Note: the PDK is modified. The flow below ran on IHP SG13G2 with a modified .lib file, in which the cells' delays, pin capacitances and power were randomly rescaled. The results are therefore not those of the original IHP SG13G2. The other PDK files (.lef, .gds, wire RC) are unchanged.

### config.mk
export PLATFORM = ihp-sg13g2
export DESIGN_NAME = me_unit
export DESIGN_NICKNAME = d
export VERILOG_FILES = /design/src/rtl/me_unit_pkg.sv /design/src/rtl/me_unit_lane.sv /design/src/rtl/me_unit.sv
export SDC_FILE = /design/constraint.sdc
export NUM_CORES = 2
export LEC_CHECK = 0
export BUFFER_PORTS_ARGS = -buffer_cell sg13g2_buf_1
export CAP_MARGIN = 30
export CORE_AREA = 18 18 609 612
export DETAILED_ROUTE_END_ITERATION = 8
export DIE_AREA = 0 0 627 630
export LIB_FILES = /design/modified/sg13g2_stdcell_typ_1p20V_25C.lib
export PLACE_DENSITY = 0.63
export SLEW_MARGIN = 20
export SYNTH_ARGS = -nofsm -noshare
export SYNTH_HDL_FRONTEND = slang
export SYNTH_HIERARCHICAL = 1
export SYNTH_SLANG_ARGS = --single-unit
### constraint.sdc
create_clock -name clk -period 2.02 [get_ports clk]
set_clock_uncertainty 0.2 [all_clocks]
set_input_delay 0 -clock clk [delete_from_list [all_inputs] [get_ports clk]]
set_output_delay 0 -clock clk [all_outputs]
set_load 0.01 [all_outputs]
### src/rtl/me_unit_pkg.sv
// me_unit_pkg: shared constants for the memory stage.
//   - opcode / funct3 encodings recognised by me_unit
//   - op-class and FSM state encodings
//   - decode_cls(): opcode -> op class
package me_unit_pkg;

    localparam logic [6:0] OP_LOAD    = 7'b0000011;
    localparam logic [6:0] OP_STORE   = 7'b0100011;
    localparam logic [6:0] OP_LOADFP  = 7'b0000111;
    localparam logic [6:0] OP_STOREFP = 7'b0100111;
    localparam logic [6:0] OP_MLOAD   = 7'b0001011;
    localparam logic [6:0] OP_MSTORE  = 7'b0101011;

    localparam logic [2:0] F3_B  = 3'b000;
    localparam logic [2:0] F3_H  = 3'b001;
    localparam logic [2:0] F3_W  = 3'b010;
    localparam logic [2:0] F3_BU = 3'b100;
    localparam logic [2:0] F3_HU = 3'b101;

    localparam int MBEATS = 16;
    localparam int MW     = 32 * MBEATS;

    typedef enum logic [2:0] {
        CLS_PASS,
        CLS_LOAD,
        CLS_STORE,
        CLS_MLOAD,
        CLS_MSTORE
    } op_cls_t;

    typedef enum logic [1:0] {
        ST_IDLE,
        ST_BUSY,
        ST_HOLD
    } state_t;

    // FP loads/stores share the scalar path; only the store data source differs.
    function automatic op_cls_t decode_cls(input logic [6:0] op);
        case (op)
            OP_LOAD, OP_LOADFP:   return CLS_LOAD;
            OP_STORE, OP_STOREFP: return CLS_STORE;
            OP_MLOAD:             return CLS_MLOAD;
            OP_MSTORE:            return CLS_MSTORE;
            default:              return CLS_PASS;
        endcase
    endfunction

endpackage

### src/rtl/me_unit_lane.sv
// me_lane: combinational byte-lane logic for scalar memory ops.
//   funct3 : access size/sign (B/H/W/BU/HU)
//   off    : byte offset within the 32-bit word (address bits [1:0])
//   sdata  : store data (low bits significant)
//   rdata  : word returned by the data memory
//   wstrb  : byte strobes for the store
//   wdata  : store data replicated into every lane
//   ldata  : load result, extracted and sign/zero-extended
module me_lane
    import me_unit_pkg::*;
(
    input  logic [2:0]  funct3,
    input  logic [1:0]  off,
    input  logic [31:0] sdata,
    input  logic [31:0] rdata,
    output logic [3:0]  wstrb,
    output logic [31:0] wdata,
    output logic [31:0] ldata
);

    logic [7:0]  rbyte;
    logic [15:0] rhalf;

    // Halfword accesses ignore off[0].
    assign rbyte = rdata[{off, 3'b000} +: 8];
    assign rhalf = rdata[{off[1], 4'b0000} +: 16];

    always_comb begin
        wstrb = 4'b1111;
        wdata = sdata;
        case (funct3)
            F3_B: begin
                wstrb = 4'b0001 << off;
                wdata = {4{sdata[7:0]}};
            end
            F3_H: begin
                wstrb = 4'b0011 << {off[1], 1'b0};
                wdata = {2{sdata[15:0]}};
            end
            default: ;
        endcase
    end

    always_comb begin
        ldata = rdata;
        case (funct3)
            F3_B:    ldata = {{24{rbyte[7]}}, rbyte};
            F3_BU:   ldata = {24'd0, rbyte};
            F3_H:    ldata = {{16{rhalf[15]}}, rhalf};
            F3_HU:   ldata = {16'd0, rhalf};
            default: ;
        endcase
    end

endmodule

### src/rtl/me_unit.sv
// me_unit: memory stage between EX and WB.
//   clk, rst_n            : clock, synchronous active-low reset
//   EX_valid / ready      : op handshake from EX
//   opcode..rs2_M         : op fields and data from EX, captured on accept
//   dmem_*                : single-outstanding data memory port, beat done on req&&ack
//   valid / WB_ready      : result handshake toward WB
//   wb_*                  : WB payload, held stable while valid && !WB_ready
// Scalar ops take one memory beat, MLOAD/MSTORE take 16 consecutive word beats.
module me_unit
    import me_unit_pkg::*;
(
    input  logic           clk,
    input  logic           rst_n,
    input  logic           EX_valid,
    output logic           ready,
    input  logic [6:0]     opcode,
    input  logic [2:0]     funct3,
    input  logic [1:0]     rd_group,
    input  logic [4:0]     rd_index,
    input  logic [31:0]    npc,
    input  logic [31:0]    res_R,
    input  logic [31:0]    rs2_R,
    input  logic [31:0]    rs2_F,
    input  logic [MW-1:0]  res_M,
    input  logic [MW-1:0]  rs2_M,
    output logic           dmem_req,
    output logic           dmem_we,
    output logic [31:0]    dmem_addr,
    output logic [31:0]    dmem_wdata,
    output logic [3:0]     dmem_wstrb,
    input  logic           dmem_ack,
    input  logic [31:0]    dmem_rdata,
    output logic           valid,
    input  logic           WB_ready,
    output logic [31:0]    wb_npc,
    output logic [31:0]    wb_R,
    output logic [MW-1:0]  wb_M,
    output logic [1:0]     wb_rd_group,
    output logic [4:0]     wb_rd_index
);

    state_t          state;
    op_cls_t         cls;
    logic [3:0]      beat;
    logic [2:0]      f3;
    logic [31:0]     base;
    logic [31:0]     sdata;
    logic [MW-1:0]   mdata;

    logic            accept;
    logic            last_beat;
    op_cls_t         cls_in;
    logic [2:0]      f3_in;
    logic [3:0]      lane_wstrb;
    logic [31:0]     lane_wdata;
    logic [31:0]     lane_ldata;

    assign ready    = (state == ST_IDLE) || (state == ST_HOLD && WB_ready);
    assign valid    = (state == ST_HOLD);
    assign accept   = EX_valid && ready;
    assign dmem_req = (state == ST_BUSY);
    assign dmem_we  = (cls == CLS_STORE) || (cls == CLS_MSTORE);

    // Beat offset is added to the word-aligned base; the 32-bit sum wraps naturally.
    assign dmem_addr = {base[31:2], 2'b00} + {26'd0, beat, 2'b00};
    assign last_beat = !((cls == CLS_MLOAD) || (cls == CLS_MSTORE)) || (beat == 4'hF);

    // FP variants are word-only regardless of funct3.
    assign cls_in = decode_cls(opcode);
    assign f3_in  = (opcode == OP_LOADFP || opcode == OP_STOREFP) ? F3_W : funct3;

    me_lane u_lane (
        .funct3 (f3),
        .off    (base[1:0]),
        .sdata  (sdata),
        .rdata  (dmem_rdata),
        .wstrb  (lane_wstrb),
        .wdata  (lane_wdata),
        .ldata  (lane_ldata)
    );

    always_comb begin
        dmem_wstrb = 4'b0000;
        dmem_wdata = 32'd0;
        if (cls == CLS_MSTORE) begin
            dmem_wstrb = 4'b1111;
            dmem_wdata = mdata[{beat, 5'b00000} +: 32];
        end else if (cls == CLS_STORE) begin
            dmem_wstrb = lane_wstrb;
            dmem_wdata = lane_wdata;
        end
    end

    always_ff @(posedge clk) begin
        if (!rst_n) begin
            state       <= ST_IDLE;
            cls         <= CLS_PASS;
            beat        <= 4'd0;
            f3          <= 3'd0;
            base        <= 32'd0;
            sdata       <= 32'd0;
            mdata       <= '0;
            wb_npc      <= 32'd0;
            wb_R        <= 32'd0;
            wb_M        <= '0;
            wb_rd_group <= 2'd0;
            wb_rd_index <= 5'd0;
        end else begin
            case (state)
                ST_IDLE, ST_HOLD: begin
                    if (accept) begin
                        cls         <= cls_in;
                        f3          <= f3_in;
                        base        <= res_R;
                        sdata       <= (opcode == OP_STOREFP) ? rs2_F : rs2_R;
                        mdata       <= rs2_M;
                        beat        <= 4'd0;
                        wb_npc      <= npc;
                        wb_R        <= res_R;
                        wb_M        <= (cls_in == CLS_PASS) ? res_M : '0;
                        wb_rd_group <= rd_group;
                        wb_rd_index <= rd_index;
                        state       <= (cls_in == CLS_PASS) ? ST_HOLD : ST_BUSY;
                    end else if (state == ST_HOLD && WB_ready) begin
                        state <= ST_IDLE;
                    end
                end
                ST_BUSY: begin
                    if (dmem_ack) begin
                        if (cls == CLS_MLOAD)
                            wb_M[{beat, 5'b00000} +: 32] <= dmem_rdata;
                        if (cls == CLS_LOAD)
                            wb_R <= lane_ldata;
                        // beat 15 + 1 wraps to 0, leaving the counter clean for the next op
                        beat <= beat + 4'd1;
                        if (last_beat) begin
                            beat  <= 4'd0;
                            state <= ST_HOLD;
                        end
                    end
                end
                default: state <= ST_IDLE;
            endcase
        end
    end

endmodule

### ihp-sg13g2_excerpts/config.mk
# Excerpt of ihp-sg13g2/config.mk
# The design's config.mk overrides what is set with ?=.
export DONT_USE_CELLS += \
sg13g2_lgcp_1 \
sg13g2_sighold \
sg13g2_slgcp_1 \
sg13g2_dfrbp_2
export IO_PLACER_V ?= Metal2
export IO_PLACER_H ?= Metal3
export MIN_ROUTING_LAYER    ?= Metal2
export MAX_ROUTING_LAYER    ?= Metal5
### ihp-sg13g2_excerpts/tech.lef
# Excerpt of ihp-sg13g2/lef/sg13g2_tech.lef
LAYER Metal1
  TYPE ROUTING ;
  DIRECTION HORIZONTAL ;
  PITCH 0.42 ;
  WIDTH 0.16 ;
END Metal1
LAYER Metal2
  TYPE ROUTING ;
  DIRECTION VERTICAL ;
  PITCH 0.48 ;
  WIDTH 0.20 ;
END Metal2
LAYER Metal3
  TYPE ROUTING ;
  DIRECTION HORIZONTAL ;
  PITCH 0.42 ;
  WIDTH 0.20 ;
END Metal3
LAYER Metal4
  TYPE ROUTING ;
  DIRECTION VERTICAL ;
  PITCH 0.48 ;
  WIDTH 0.20 ;
END Metal4
LAYER Metal5
  TYPE ROUTING ;
  DIRECTION HORIZONTAL ;
  PITCH 0.42 ;
  WIDTH 0.20 ;
END Metal5
# Excerpt of ihp-sg13g2/lef/sg13g2_stdcell.lef
SITE CoreSite
  CLASS CORE ;
  SIZE 0.48 BY 3.78 ;
END CoreSite
### ihp-sg13g2_excerpts/setRC.tcl
# Excerpt of ihp-sg13g2/setRC.tcl
# kohm/um and pF/um, for estimates until the routed wires are extracted.
set_layer_rc -layer Metal2 -resistance 2.53519E-03 -capacitance 1.69121E-04
set_layer_rc -layer Metal3 -resistance 1.54329E-03 -capacitance 1.82832E-04
set_layer_rc -layer Metal4 -resistance 6.31424E-04 -capacitance 1.66454E-04
set_layer_rc -layer Metal5 -resistance 6.84051E-04 -capacitance 8.57431E-05
set_wire_rc -signal -resistance 2.07259E-03 -capacitance 1.73072E-04
set_wire_rc -clock -resistance 2.48603E-03 -capacitance 1.44812E-04
### ihp-sg13g2_excerpts/modified/cells.lib
/* Modified .lib (not the original IHP SG13G2 values) */
/* An excerpt, not the whole library; the values are the modified ones that the flow read. It holds,
   for a selection of cell families, the type with the most instances after synthesis. It also
   covers part of the worst setup path after synthesis. Delay tables are given for some arcs of that
   path, cut to the rows and columns near its slews and loads. Of an arc's conditions, only those
   that set its delay on the path are kept. The other tables are samples, cut to their first index
   points. Other cells, attributes and tables are omitted. */
/* /design/modified/sg13g2_stdcell_typ_1p20V_25C.lib (modified) */
library (sg13g2_stdcell_typ_1p20V_25C) {
  delay_model : table_lookup;
  capacitive_load_unit (1,pf);
  leakage_power_unit : "1pW";
  time_unit : "1ns";
  voltage_unit : "1V";
  nom_voltage : 1.2;
  power_lut_template (POWER_7x7ds1) {
    variable_1 : input_transition_time;
    variable_2 : total_output_net_capacitance;
  }
  lu_table_template (TIMING_DELAY_7x7ds1) {
    variable_1 : input_net_transition;
    variable_2 : total_output_net_capacitance;
  }
  power_lut_template (passive_POWER_7x1ds1) {
    variable_1 : input_transition_time;
  }
  cell (sg13g2_a21oi_1) {
    area : 9.072;
    cell_leakage_power : 66.3967;
    pin (Y) {
      direction : "output";
      function : "!((A1*A2)+B1)";
      internal_power () {
        related_pin : "B1";
        rise_power (POWER_7x7ds1) {
          index_1 ("0.0186, 0.0966");
          index_2 ("0.001, 0.0234, 0.039");
          values ( \
            "0.00284417, 0.00341164, 0.00335929", \
            "0.00276878, 0.00309601, 0.00315693" \
          );
        }
      }
    }
    pin (A1) {
      direction : "input";
      capacitance : 0.00400851;
    }
    pin (A2) {
      direction : "input";
      capacitance : 0.00405582;
    }
    pin (B1) {
      direction : "input";
      capacitance : 0.00382813;
    }
  }
  cell (sg13g2_a221oi_1) {
    area : 14.5152;
    pin (Y) {
      direction : "output";
      function : "!((A1*A2)+(B1*B2)+C1)";
      timing () {
        related_pin : "C1";
        timing_sense : negative_unate;
        timing_type : combinational;
        when : "(!A1 * !A2 * B1 * !B2)";
        cell_rise (TIMING_DELAY_7x7ds1) {
          index_1 ("0.0186, 0.0966, 0.174");
          index_2 ("0.001, 0.0234");
          values ( \
            "0.0590103, 0.221048", \
            "0.0865564, 0.252375", \
            "0.106013, 0.28348" \
          );
        }
      }
    }
    pin (A1) {
      direction : "input";
      capacitance : 0.00394551;
    }
    pin (A2) {
      direction : "input";
      capacitance : 0.00399329;
    }
    pin (B1) {
      direction : "input";
      capacitance : 0.00388962;
    }
    pin (B2) {
      direction : "input";
      capacitance : 0.00401738;
    }
    pin (C1) {
      direction : "input";
      capacitance : 0.00379835;
    }
  }
  cell (sg13g2_and2_1) {
    area : 9.072;
    cell_leakage_power : 114.216;
    pin (X) {
      direction : "output";
      function : "(A*B)";
      timing () {
        related_pin : "A";
        timing_sense : positive_unate;
        timing_type : combinational;
        cell_fall (TIMING_DELAY_7x7ds1) {
          index_1 ("0.0186, 0.0966");
          index_2 ("0.001, 0.0234, 0.039");
          values ( \
            "0.0496148, 0.0988222, 0.129555", \
            "0.079145, 0.129579, 0.160436" \
          );
        }
      }
    }
    pin (A) {
      direction : "input";
      capacitance : 0.00287309;
    }
    pin (B) {
      direction : "input";
      capacitance : 0.00286582;
    }
  }
  cell (sg13g2_buf_2) {
    area : 9.072;
    cell_leakage_power : 123.451;
    pin (X) {
      direction : "output";
      function : "A";
    }
    pin (A) {
      direction : "input";
      capacitance : 0.0024883;
    }
  }
  cell (sg13g2_buf_8) {
    area : 23.5872;
    pin (X) {
      direction : "output";
      function : "A";
      timing () {
        related_pin : "A";
        timing_sense : positive_unate;
        timing_type : combinational;
        cell_fall (TIMING_DELAY_7x7ds1) {
          index_1 ("0.0186, 0.0966");
          index_2 ("0.001, 0.1872, 0.312");
          values ( \
            "0.0643016, 0.131156, 0.167588", \
            "0.102202, 0.17029, 0.206784" \
          );
        }
      }
    }
    pin (A) {
      direction : "input";
      capacitance : 0.00813749;
    }
  }
  cell (sg13g2_dfrbpq_1) {
    area : 48.9888;
    cell_leakage_power : 398.202;
    pin (Q) {
      direction : "output";
      function : "IQ";
      timing () {
        related_pin : "CLK";
        timing_sense : non_unate;
        timing_type : rising_edge;
        cell_rise (TIMING_DELAY_7x7ds1) {
          index_1 ("0.0186, 0.0966");
          index_2 ("0.001, 0.0234");
          values ( \
            "0.2204, 0.312394", \
            "0.273375, 0.36618" \
          );
        }
      }
    }
    pin (CLK) {
      direction : "input";
      capacitance : 0.00396064;
      internal_power () {
        rise_power (passive_POWER_7x1ds1) {
          index_1 ("0.0186, 0.0966");
          values ( \
            "0.010384, 0.0100209" \
          );
        }
      }
    }
    pin (D) {
      direction : "input";
      capacitance : 0.00203006;
    }
    pin (RESET_B) {
      direction : "input";
      capacitance : 0.00727392;
    }
    ff (IQ,IQN) {
      clear : "RESET_B'";
      clocked_on : "CLK";
      next_state : "D";
    }
  }
  cell (sg13g2_inv_1) {
    area : 5.4432;
    cell_leakage_power : 62.3732;
    pin (Y) {
      direction : "output";
      function : "!(A)";
    }
    pin (A) {
      direction : "input";
      capacitance : 0.00407178;
    }
  }
  cell (sg13g2_inv_8) {
    area : 18.144;
    pin (Y) {
      direction : "output";
      function : "!(A)";
      timing () {
        related_pin : "A";
        timing_sense : negative_unate;
        timing_type : combinational;
        cell_fall (TIMING_DELAY_7x7ds1) {
          index_1 ("0.0186, 0.0966, 0.174");
          index_2 ("0.001, 0.1872");
          values ( \
            "0.02534, 0.11498", \
            "0.0494248, 0.187439", \
            "0.0615643, 0.241413" \
          );
        }
      }
    }
    pin (A) {
      direction : "input";
      capacitance : 0.03188;
    }
  }
  cell (sg13g2_mux2_1) {
    area : 18.144;
    cell_leakage_power : 285.753;
    pin (X) {
      direction : "output";
      function : "(!S*A0)+(S*A1)";
      timing () {
        related_pin : "A0";
        timing_sense : positive_unate;
        timing_type : combinational;
        cell_rise (TIMING_DELAY_7x7ds1) {
          index_1 ("0.0186, 0.0966, 0.174");
          index_2 ("0.001, 0.0234");
          values ( \
            "0.0707639, 0.134018", \
            "0.102573, 0.166126", \
            "0.12422, 0.188572" \
          );
        }
      }
    }
    pin (A0) {
      direction : "input";
      capacitance : 0.00342008;
    }
    pin (A1) {
      direction : "input";
      capacitance : 0.00354807;
    }
    pin (S) {
      direction : "input";
      capacitance : 0.00621188;
    }
  }
  cell (sg13g2_nand2_1) {
    area : 7.2576;
    cell_leakage_power : 98.3072;
    pin (Y) {
      direction : "output";
      function : "!(A*B)";
      internal_power () {
        related_pin : "B";
        rise_power (POWER_7x7ds1) {
          index_1 ("0.0186, 0.0966");
          index_2 ("0.001, 0.0234");
          values ( \
            "0.00274295, 0.00295042", \
            "0.00252844, 0.002759" \
          );
        }
      }
    }
    pin (A) {
      direction : "input";
      capacitance : 0.00346312;
    }
    pin (B) {
      direction : "input";
      capacitance : 0.00357374;
    }
  }
  cell (sg13g2_nand2b_1) {
    area : 9.072;
    pin (Y) {
      direction : "output";
      function : "!(!A_N*B)";
      timing () {
        related_pin : "A_N";
        timing_sense : positive_unate;
        timing_type : combinational;
        cell_rise (TIMING_DELAY_7x7ds1) {
          index_1 ("0.0186, 0.0966");
          index_2 ("0.001, 0.0234");
          values ( \
            "0.0770931, 0.173993", \
            "0.126453, 0.224198" \
          );
        }
      }
    }
    pin (A_N) {
      direction : "input";
      capacitance : 0.00269062;
    }
    pin (B) {
      direction : "input";
      capacitance : 0.00363044;
    }
  }
  cell (sg13g2_nor2_1) {
    area : 7.2576;
    cell_leakage_power : 78.7773;
    pin (Y) {
      direction : "output";
      function : "!(A+B)";
    }
    pin (A) {
      direction : "input";
      capacitance : 0.00325353;
    }
    pin (B) {
      direction : "input";
      capacitance : 0.00312339;
    }
  }
  cell (sg13g2_nor3_2) {
    area : 16.3296;
    pin (Y) {
      direction : "output";
      function : "!(A+B+C)";
      timing () {
        related_pin : "C";
        timing_sense : negative_unate;
        timing_type : combinational;
        cell_fall (TIMING_DELAY_7x7ds1) {
          index_1 ("0.0186, 0.0966, 0.174");
          index_2 ("0.001, 0.0468, 0.078");
          values ( \
            "0.0267373, 0.0915473, 0.133727", \
            "0.0529364, 0.148182, 0.193835", \
            "0.0663565, 0.19056, 0.244142" \
          );
        }
      }
    }
    pin (A) {
      direction : "input";
      capacitance : 0.00616287;
    }
    pin (B) {
      direction : "input";
      capacitance : 0.00615443;
    }
    pin (C) {
      direction : "input";
      capacitance : 0.00596188;
    }
  }
  cell (sg13g2_o21ai_1) {
    area : 9.072;
    cell_leakage_power : 108.91;
    pin (Y) {
      direction : "output";
      function : "!((A1+A2)*B1)";
      timing () {
        related_pin : "A1";
        timing_sense : negative_unate;
        timing_type : combinational;
        cell_rise (TIMING_DELAY_7x7ds1) {
          index_1 ("0.0186, 0.0966, 0.174");
          index_2 ("0.001, 0.0234, 0.039");
          values ( \
            "0.0721888, 0.241517, 0.357463", \
            "0.102976, 0.276515, 0.392766", \
            "0.122995, 0.306466, 0.423143" \
          );
        }
      }
    }
    pin (A1) {
      direction : "input";
      capacitance : 0.00330412;
    }
    pin (A2) {
      direction : "input";
      capacitance : 0.00327379;
    }
    pin (B1) {
      direction : "input";
      capacitance : 0.00314544;
    }
  }
  cell (sg13g2_or3_1) {
    area : 12.7008;
    cell_leakage_power : 136.554;
    pin (X) {
      direction : "output";
      function : "(A+B+C)";
      timing () {
        related_pin : "B";
        timing_sense : positive_unate;
        timing_type : combinational;
        cell_fall (TIMING_DELAY_7x7ds1) {
          index_1 ("0.0186, 0.0966");
          index_2 ("0.001, 0.0234");
          values ( \
            "0.180631, 0.286363", \
            "0.220344, 0.326453" \
          );
        }
      }
    }
    pin (A) {
      direction : "input";
      capacitance : 0.00254235;
    }
    pin (B) {
      direction : "input";
      capacitance : 0.00247708;
    }
    pin (C) {
      direction : "input";
      capacitance : 0.00235502;
    }
  }
  cell (sg13g2_tiehi) {
    area : 7.2576;
    cell_leakage_power : 45.2916;
    pin (L_HI) {
      direction : "output";
      function : "1";
    }
  }
  cell (sg13g2_xnor2_1) {
    area : 14.5152;
    cell_leakage_power : 196.715;
    pin (Y) {
      direction : "output";
      function : "!(A^B)";
      timing () {
        related_pin : "A";
        timing_sense : non_unate;
        timing_type : combinational;
        cell_rise (TIMING_DELAY_7x7ds1) {
          index_1 ("0.0186, 0.0966");
          index_2 ("0.001, 0.0234");
          values ( \
            "0.0527642, 0.180823", \
            "0.0794797, 0.212026" \
          );
        }
      }
    }
    pin (A) {
      direction : "input";
      capacitance : 0.00742076;
    }
    pin (B) {
      direction : "input";
      capacitance : 0.00671657;
    }
  }
}
# results with the modified .lib
### After elaboration in Yosys (flattened, before gate mapping)

Index checks and enable logic that the tools add are counted.

* register bits: 1171
* bits in latches: 0
* memory bits (writable): 0
* memory bits (read-only): 0
* bits of input ports: 1206
* memories kept: 0

* add/subtract/negate cells: 3
* multiply operators: 0
* div/mod/pow operators: 0
* $lt $le $gt $ge: 0
* equality and inequality tests: 22
* shift operators: 7
* mux-type cells: 30
* bitwise operators: 0
* reduce and logical (&&, ||, !) cells: 20

Operator list (count)
* two-way mux 512 bit: 4
* one-hot mux 512 bit (2 select lines): 1
* bitwise mux 512 bit: 1
* variable shift 32 x 11 -> 512 bit (first input constant): 1
* variable part select 32 x 11 -> 512 bit: 1
* variable part select 512 x 10 -> 32 bit: 1
* two-way mux 32 bit: 6
* one-hot mux 32 bit (2 select lines): 2
* one-hot mux 32 bit (4 select lines): 1
* adder 32 x 6 -> 32 bit: 1
* variable part select 32 x 6 -> 16 bit: 1
* variable part select 32 x 6 -> 8 bit: 1
* equality test 7 x 6 -> 1 bit (second input constant): 3
* two-way mux 4 bit: 5
* one-hot mux 4 bit (2 select lines): 2
* one-hot mux 3 bit (4 select lines): 1
* negation 9 -> 11 bit: 1
* two-way mux 2 bit: 5
* equality test 3 bit (second input constant): 3
* inequality test 2 x 1 -> 1 bit (second input constant): 4
* AND reduction 4 bit: 2
* equality test 7 x 2 -> 1 bit (second input constant): 1
* equality test 7 x 3 -> 1 bit (second input constant): 1
* equality test 7 x 4 -> 1 bit (second input constant): 1
* other kinds (21): 32

### Longest topological paths before layout

* depth after elaboration: 7
* mapped depth: 12
* gate-level depth less buffers: 7

### Hierarchy

Netlist, hierarchy kept.

By module, submodules not included
* me_unit: times used 1, cells each 6270, area each 109246.7 um^2, seq. area each 57365.9 um^2
* me_lane: times used 1, cells each 189, area each 1939.0 um^2, seq. area each 0.0 um^2

### Least setup slack after synthesis

No wires, ideal clock.

* path kind: register to register
* start point: register state[1]
* end point: register wb_M[446]
* data arrival time: 1.391 ns
* required time: 1.633 ns
* slack: 0.242 ns
* stages on the path, launching flop included: 13
* path buffers: 6
* period minus slack after synthesis: 1.778 ns
* cells stage by stage: dfrbpq_1 > buf_8 > nand2b_1 > buf_8 > inv_8 > and2_1 > buf_8 > buf_16 > or3_1 > buf_8 > buf_8 > a221oi_1 > nor3_2

* cells in the longest elaborated chain, start to end: 6

Ends and longest elaborated chain
* start: declaration: RTL line me_unit.sv:42 `state_t state;`
* start signal: assignment: RTL line me_unit.sv:123 `state <= (cls_in == CLS_PASS) ? ST_HOLD : ST_BUSY;`
* equality test 2 bit: RTL line me_unit.sv:58, me_unit.sv:109
* logical AND 1 bit: RTL line me_unit.sv:58 `assign ready = (state == ST_IDLE) || (state == ST_HOLD && WB_ready);`
* logical OR 1 bit: RTL line me_unit.sv:58
* logical AND 1 bit: RTL line me_unit.sv:60 `assign accept = EX_valid && ready;`
* inequality test 2 bit (no source line)
* AND reduction 4 bit (no source line)
* end signal: assignment: RTL line me_unit.sv:120 `wb_M <= (cls_in == CLS_PASS) ? res_M : '0;`
* end signal: indexed assignment: RTL line me_unit.sv:131 `wb_M[{beat, 5'b00000} +: 32] <= dmem_rdata;`
* end: declaration: RTL line me_unit.sv:37 `output logic [MW-1:0] wb_M,`

Parallel ways exist; a longest one is shown, timed or not.
A chain may end at the register's enable or synchronous reset.

### Worst setup path in the final report

* start point: register cls[0]
* end point: output port dmem_wdata[10]

* cells in the longest elaborated chain, start to end: 3

Ends and longest elaborated chain
* start: declaration: RTL line me_unit.sv:43 `op_cls_t cls;`
* start signal: assignment: RTL line me_unit.sv:112 `cls <= cls_in;`
* equality test 3 x 2 -> 1 bit: RTL line me_unit.sv:88 `end else if (cls == CLS_STORE) begin`
* two-way mux 32 bit: RTL line me_unit.sv:88
* two-way mux 32 bit (*): RTL line me_unit.sv:85 `if (cls == CLS_MSTORE) begin`
* end: declaration: RTL line me_unit.sv:29 `output logic [31:0] dmem_wdata,`

Mark *: on every way between the ends. The rest lies on a longest branch, timed or not.

### The excerpt's cells in the synthesized netlist

Instances and area
* nand2_1: count 1233, total area 8948.6 um^2
* dfrbpq_1: count 1171, total area 57365.9 um^2
* nor2_1: count 654, total area 4746.5 um^2
* a21oi_1: count 624, total area 5660.9 um^2
* a221oi_1: count 514, total area 7460.8 um^2
* buf_2: count 229, total area 2077.5 um^2
* buf_8: count 157, total area 3703.2 um^2
* o21ai_1: count 149, total area 1351.7 um^2
* nand2b_1: count 132, total area 1197.5 um^2
* mux2_1: count 84, total area 1524.1 um^2
* nor3_2: count 33, total area 538.9 um^2
* inv_1: count 32, total area 174.2 um^2
* xnor2_1: count 24, total area 348.4 um^2
* or3_1: count 18, total area 228.6 um^2
* and2_1: count 15, total area 136.1 um^2
* inv_8: count 1, total area 18.1 um^2
* tiehi: count 1, total area 7.3 um^2
* types not in the excerpt (25): count 1388, total area 15697.5 um^2
* total: count 6459, total area 111185.7 um^2

### Cell delays on the worst setup path before layout

No wires, ideal clock.

* path kind: register to register
* launch clock arrival: 0.0000 ns

Arc by arc
* dfrbpq_1: timing arc CLK -> Q, edges rise -> rise, slew at the input 0.0000 ns, output load 0.0083 pF, arc delay 0.2376 ns, arrival at the output 0.2376 ns
* buf_8: timing arc A -> X, edges rise -> rise, slew at the input 0.0636 ns, output load 0.0220 pF, arc delay 0.0877 ns, arrival at the output 0.3252 ns
* nand2b_1: timing arc A_N -> Y, edges rise -> rise, slew at the input 0.0271 ns, output load 0.0083 pF, arc delay 0.1139 ns, arrival at the output 0.4392 ns
* buf_8: timing arc A -> X, edges rise -> rise, slew at the input 0.0734 ns, output load 0.0704 pF, arc delay 0.1121 ns, arrival at the output 0.5513 ns
* inv_8: timing arc A -> Y, edges rise -> fall, slew at the input 0.0508 ns, output load 0.0108 pF, arc delay 0.0411 ns, arrival at the output 0.5923 ns
* and2_1: timing arc A -> X, edges fall -> fall, slew at the input 0.0254 ns, output load 0.0080 pF, arc delay 0.0676 ns, arrival at the output 0.6599 ns
* buf_8: timing arc A -> X, edges fall -> fall, slew at the input 0.0336 ns, output load 0.0447 pF, arc delay 0.0873 ns, arrival at the output 0.7473 ns
* buf_16: timing arc A -> X, edges fall -> fall, slew at the input 0.0332 ns, output load 0.0465 pF, arc delay 0.0798 ns, arrival at the output 0.8270 ns
* or3_1: timing arc B -> X, edges fall -> fall, slew at the input 0.0256 ns, output load 0.0080 pF, arc delay 0.2173 ns, arrival at the output 1.0443 ns
* buf_8: timing arc A -> X, edges fall -> fall, slew at the input 0.0698 ns, output load 0.0314 pF, arc delay 0.1002 ns, arrival at the output 1.1445 ns
* buf_8: timing arc A -> X, edges fall -> fall, slew at the input 0.0295 ns, output load 0.0370 pF, arc delay 0.0825 ns, arrival at the output 1.2271 ns
* a221oi_1: timing arc C1 -> Y, edges fall -> rise, slew at the input 0.0302 ns, output load 0.0062 pF, arc delay 0.1005 ns, arrival at the output 1.3275 ns
* nor3_2: timing arc C -> Y, edges rise -> fall, slew at the input 0.1431 ns, output load 0.0020 pF, arc delay 0.0636 ns, arrival at the output 1.3911 ns

* data arrival time: 1.3911 ns
* required time: 1.6334 ns
* slack: 0.2423 ns

# results with the modified .lib
==> results.md <==
- The flow ran to the end, but the final reports show violations.
- The checks that failed: fanout limit, setup timing.
- The count of port buffers added during placement is 1858.
- The startpoint identified for the worst register-to-register timing path is state[0].
- The worst setup margin is -0.775 ns.
- By count the netlist is led by sg13g2_nand2_1, sg13g2_dfrbpq_1, sg13g2_nor2_1, sg13g2_a21oi_1, sg13g2_nor3_1.
- The share of total power dissipated in sequential elements is 0.469.
- The count of TritonRoute iterations in the first routing pass is 5.
- The layout overhead on the synthesized area is 71.5%.
- Dividing the final minimum period by the clock period gives 1.38.
- The dominant synthesized flop cell is sg13g2_dfrbpq_1.
- The total grt overflow is 0.
- For the pin with the worst max-slew slack, the measured transition is 0.582 ns.
- The worst pin sits at a relative slew slack of 0.768.
- Across the VDD grid, the largest voltage drop is 13.7 mV.
- The worst setup path is launched from a flop.
- The via count of the first global-routing pass is 78400.
- Once detail routing completed, the nets flagged for antenna violations numbered 0.
- After clock tree synthesis, the clock-pin slew on the worst setup and hold paths is 0.03 ns.
- The number of clock buffers added by TritonCTS is 196.
- The share of total power dissipated in combinational logic is 0.177.
- By area the synthesized netlist is led by sg13g2_dfrbpq_1, sg13g2_nand2_1, sg13g2_a221oi_1.
- The site row count is 156.
- The number of buffer and inverter stages on the critical path is 10.
- The tree is rooted in a sg13g2_buf_16.
- Of the total power, the share spent switching nets is 0.245.
- The power density of the placed cells is 362 nW/µm².
- Summing all multi-input logic gate instances after layout gives 44000 µm².
- The synthesized netlist occupies a cell area of 111000 µm².
- The height of the die is 630 µm.
- The clock tree from TritonCTS is done.
- The tap cell count is 0.
- The number of endpoints with negative hold slack in the final report was 0.
- The number of design-rule violations left by the first detailed-router iteration is 12100.
- The net switching power is 0.0169 W.
- The overall global routing resource usage is 0.187.
- The number of buffers between clock root and the deepest sink is 4.
- The maximum number of pins on one net before global-route repair is 17.
- For this block, wires on Metal2 add up to 260 mm.
- The design internal power is 0.0521 W.
- The proportion of layout cells with a drive suffix above 1 is 0.0995.
- Registers take 57400 µm².
- For the worst-skew pair, the clock arrives at the later sink with an insertion delay of 0.46 ns.
- Broken down by cell family, the worst path's largest delay share belongs to buffers and inverters.
- The count of mapped cells out of synthesis is 6459.
- CTS built an H-tree with a depth of 5.
- The number of antenna violations at the first check in global routing is 38.
- Summed over all nets, wire length on Metal4 after detailed routing comes to 118 mm.
- The largest total area in the synthesized netlist belongs to sg13g2_dfrbpq_1.
- The signal on the critical path passes through nand2b_1 -> nand2b_2 -> nor2_2 -> buf_8 -> buf_16 -> buf_16 -> buf_2 -> buf_16 -> buf_16 -> buf_16 -> buf_16 -> nand3_1 -> buf_4 -> nand3_1 -> buf_2.
- The number of distinct library cells after synthesis is 42.
- For this run, the slowest stage of the critical path takes 0.25 ns.
- For the worst setup path, the data required time is 1.82 ns.
- Fill cells in the final layout number 17400.
- For this design the static power due to leakage is 9110 nW.
- The total of warnings raised by yosys is 4.
- The count of clock tree sinks is 1171.
- A synthesized cell averages 17.2 µm².
- The startpoint-to-endpoint class of the critical path is flop to output pin.
- The top cell type's share of synthesized area is 0.516.
- Setup repair after global routing could not meet its margin everywhere.
- The arrival time at the worst endpoint is 2.59 ns.
- Routability-driven placement finished with a final weighted congestion of 0.781.
- The most common cell in the synthesized netlist is sg13g2_nand2_1.
- The number of pins exceeding their max-slew limit in the final report is 0.
- After legalization and detailed placement, the total HPWL measured 440 mm.
- Counting flops and latches in the post-synthesis netlist gives 1171.
- Measured along the x axis, the die boundary spans 627 µm.
- The slowest stage of the critical path belongs to the cell sg13g2_dfrbpq_2.
- The sequential fraction of the synthesis area is 0.516.
- The worst hold slack across all endpoints is 0.0600 ns.
- The origin of the worst setup path is cls[0].
- The worst hold path begins at rst_n.
- In the detailed route, the total length drawn on Metal3 is 238 mm.
- Of the total power, the clock network draws 0.354.
- The shortest period the worst path allows is 2.79 ns.
- The area of the core is 348000 µm².
- The initial core utilization is 0.319.
- The final cell utilization of the core is 0.548.
- The worst-path maximum fanout is 6.
- The most prevalent standard cell on the critical path is sg13g2_buf_16.
- The wire length per cell after detailed routing is 48.9 µm.
- The fmax is 358 MHz.
- The via count normalized by instance count is 6.79.
- The global-route wire length before repair is 795 mm.
- The number of remaining DRC errors is 0.
- The post-layout net count is 14000.
- Setup violations remaining at the end of the flow were counted as 793.
- The number of maximum-capacitance constraint violations is 0.
- The number of max-fanout violations in the final report is 2.
- In this run the worst hold path is classified as input pin to flop.
- The area of the die is 395000 µm².
- In this run the count of I/O pins placed on the die edge is 1861.
- The via total after detailed routing is 86900.
- The sort of element at the end of the critical path is an output pin.
- The total wire length after detailed routing is 626 mm.
[layout by cell type, fill, tap and decap left out, types with 24 or more instances in the layout]
cell type / count
sg13g2_a21oi_1: 623
sg13g2_a221oi_1: 514
sg13g2_a22oi_1: 115
sg13g2_antennanp: 28
sg13g2_buf_1: 2551
sg13g2_buf_16: 229
sg13g2_buf_2: 319
sg13g2_buf_4: 185
sg13g2_buf_8: 388
sg13g2_dfrbpq_1: 1161
sg13g2_dlygate4sd3_1: 2251
sg13g2_inv_1: 32
sg13g2_mux2_1: 84
sg13g2_mux4_1: 67
sg13g2_nand2_1: 1221
sg13g2_nand2b_1: 129
sg13g2_nand3_1: 78
sg13g2_nor2_1: 643
sg13g2_nor2b_1: 81
sg13g2_nor3_1: 534
sg13g2_nor3_2: 67
sg13g2_o21ai_1: 149
sg13g2_tiehi: 1171
sg13g2_xnor2_1: 24
[power groups by stage]
| stage | clock [W] | sequential (W) | combinational, W |
|---|---|---|---|
| floorplan | 0 | 0.0324 | 0.00421 |
| global placement | 0 | 0.0324 | 0.00840 |
| detailed placement | 0 | 0.0325 | 0.00848 |
| CTS | 0.0238 | 0.0322 | 0.0110 |
| global route | 0.0250 | 0.0324 | 0.0127 |
| finish | 0.0244 | 0.0324 | 0.0122 |
[worst min-delay path: cells and delay by family]
family | cells | cell delay, ns
AOI/OAI and AO/OA | 1 | 0.04
buffers and inverters | 3 | 0.62
[timing repair]
item	CTS	global route
resized for setup	85	242
hold buffers	2096	155
setup buffers	19	62
pin swaps	34	50
hold endpoints to repair	1171	267
setup endpoints to repair	1203	1233
[layout make-up]
class                      instances  share of cell area
timing repair buffer            5712               0.372
sequential                      1171               0.301
clock inverter                     1           0.0000285
inverter                          34             0.00106
clock buffer                     211              0.0500
multi-input combinational       4474               0.231
antenna                           28            0.000799
tie                             1173              0.0446
[worst paths after layout]
check,slack (ns),cells after the start,to
worst max-delay path,-0.77,15,dmem_wdata[10]
worst min-delay path,0.06,4,mdata[68]
worst max register to register,-0.50,11,wb_M[331]
worst min register to register,0.22,2,wb_npc[4]
[state kept, by name, summed over array words and instances, names as in the netlist, 4 cells and up]
| name | count |
|---|---|
| wb_npc | 32 |
| beat | 4 |
| wb_rd_index | 5 |
| sdata | 32 |
| mdata | 512 |
| wb_M | 512 |
| base | 32 |
| wb_R | 32 |
[cell families (layout without fill, tap and decap cells)]
| kind of cell | Yosys count | after routing | share of synthesized area |
|---|---|---|---|
| other cells | 2 | 1201 | 0.000131 |
| simple gates | 2866 | 2866 | 0.207 |
| flops | 1171 | 1171 | 0.516 |
| xor+xnor | 36 | 36 | 0.00470 |
| mux | 151 | 151 | 0.0367 |
| compound gates | 1421 | 1421 | 0.144 |
| buf+inv | 812 | 5958 | 0.0918 |
[metrics by stage]
step	instance area, µm²	TNS [ns]	std cells	total power (W)	worst slack (ns)
finish	191000	-91.50	12800	0.0690	-0.775
global route	191000	-291.38	12800	0.0702	-1.11
CTS	186000	-206.72	12600	0.0671	-1.03
detailed placement	142000	-154.25	10200	0.0410	-0.589
global placement	142000	-129.81	10200	0.0408	-0.560
floorplan	120000	0	7630	0.0366	0.242
[layer usage]
metal | global-route usage | vias up | share of wire
Metal5 | 0.00524 | - | 0.015
Metal4 | 0.0753 | 1018 | 0.19
Metal3 | 0.265 | 9381 | 0.38
Metal2 | 0.425 | 41300 | 0.42
Metal1 | - | 35200 | -
No activity file was read; power rests on OpenSTA's default activity.
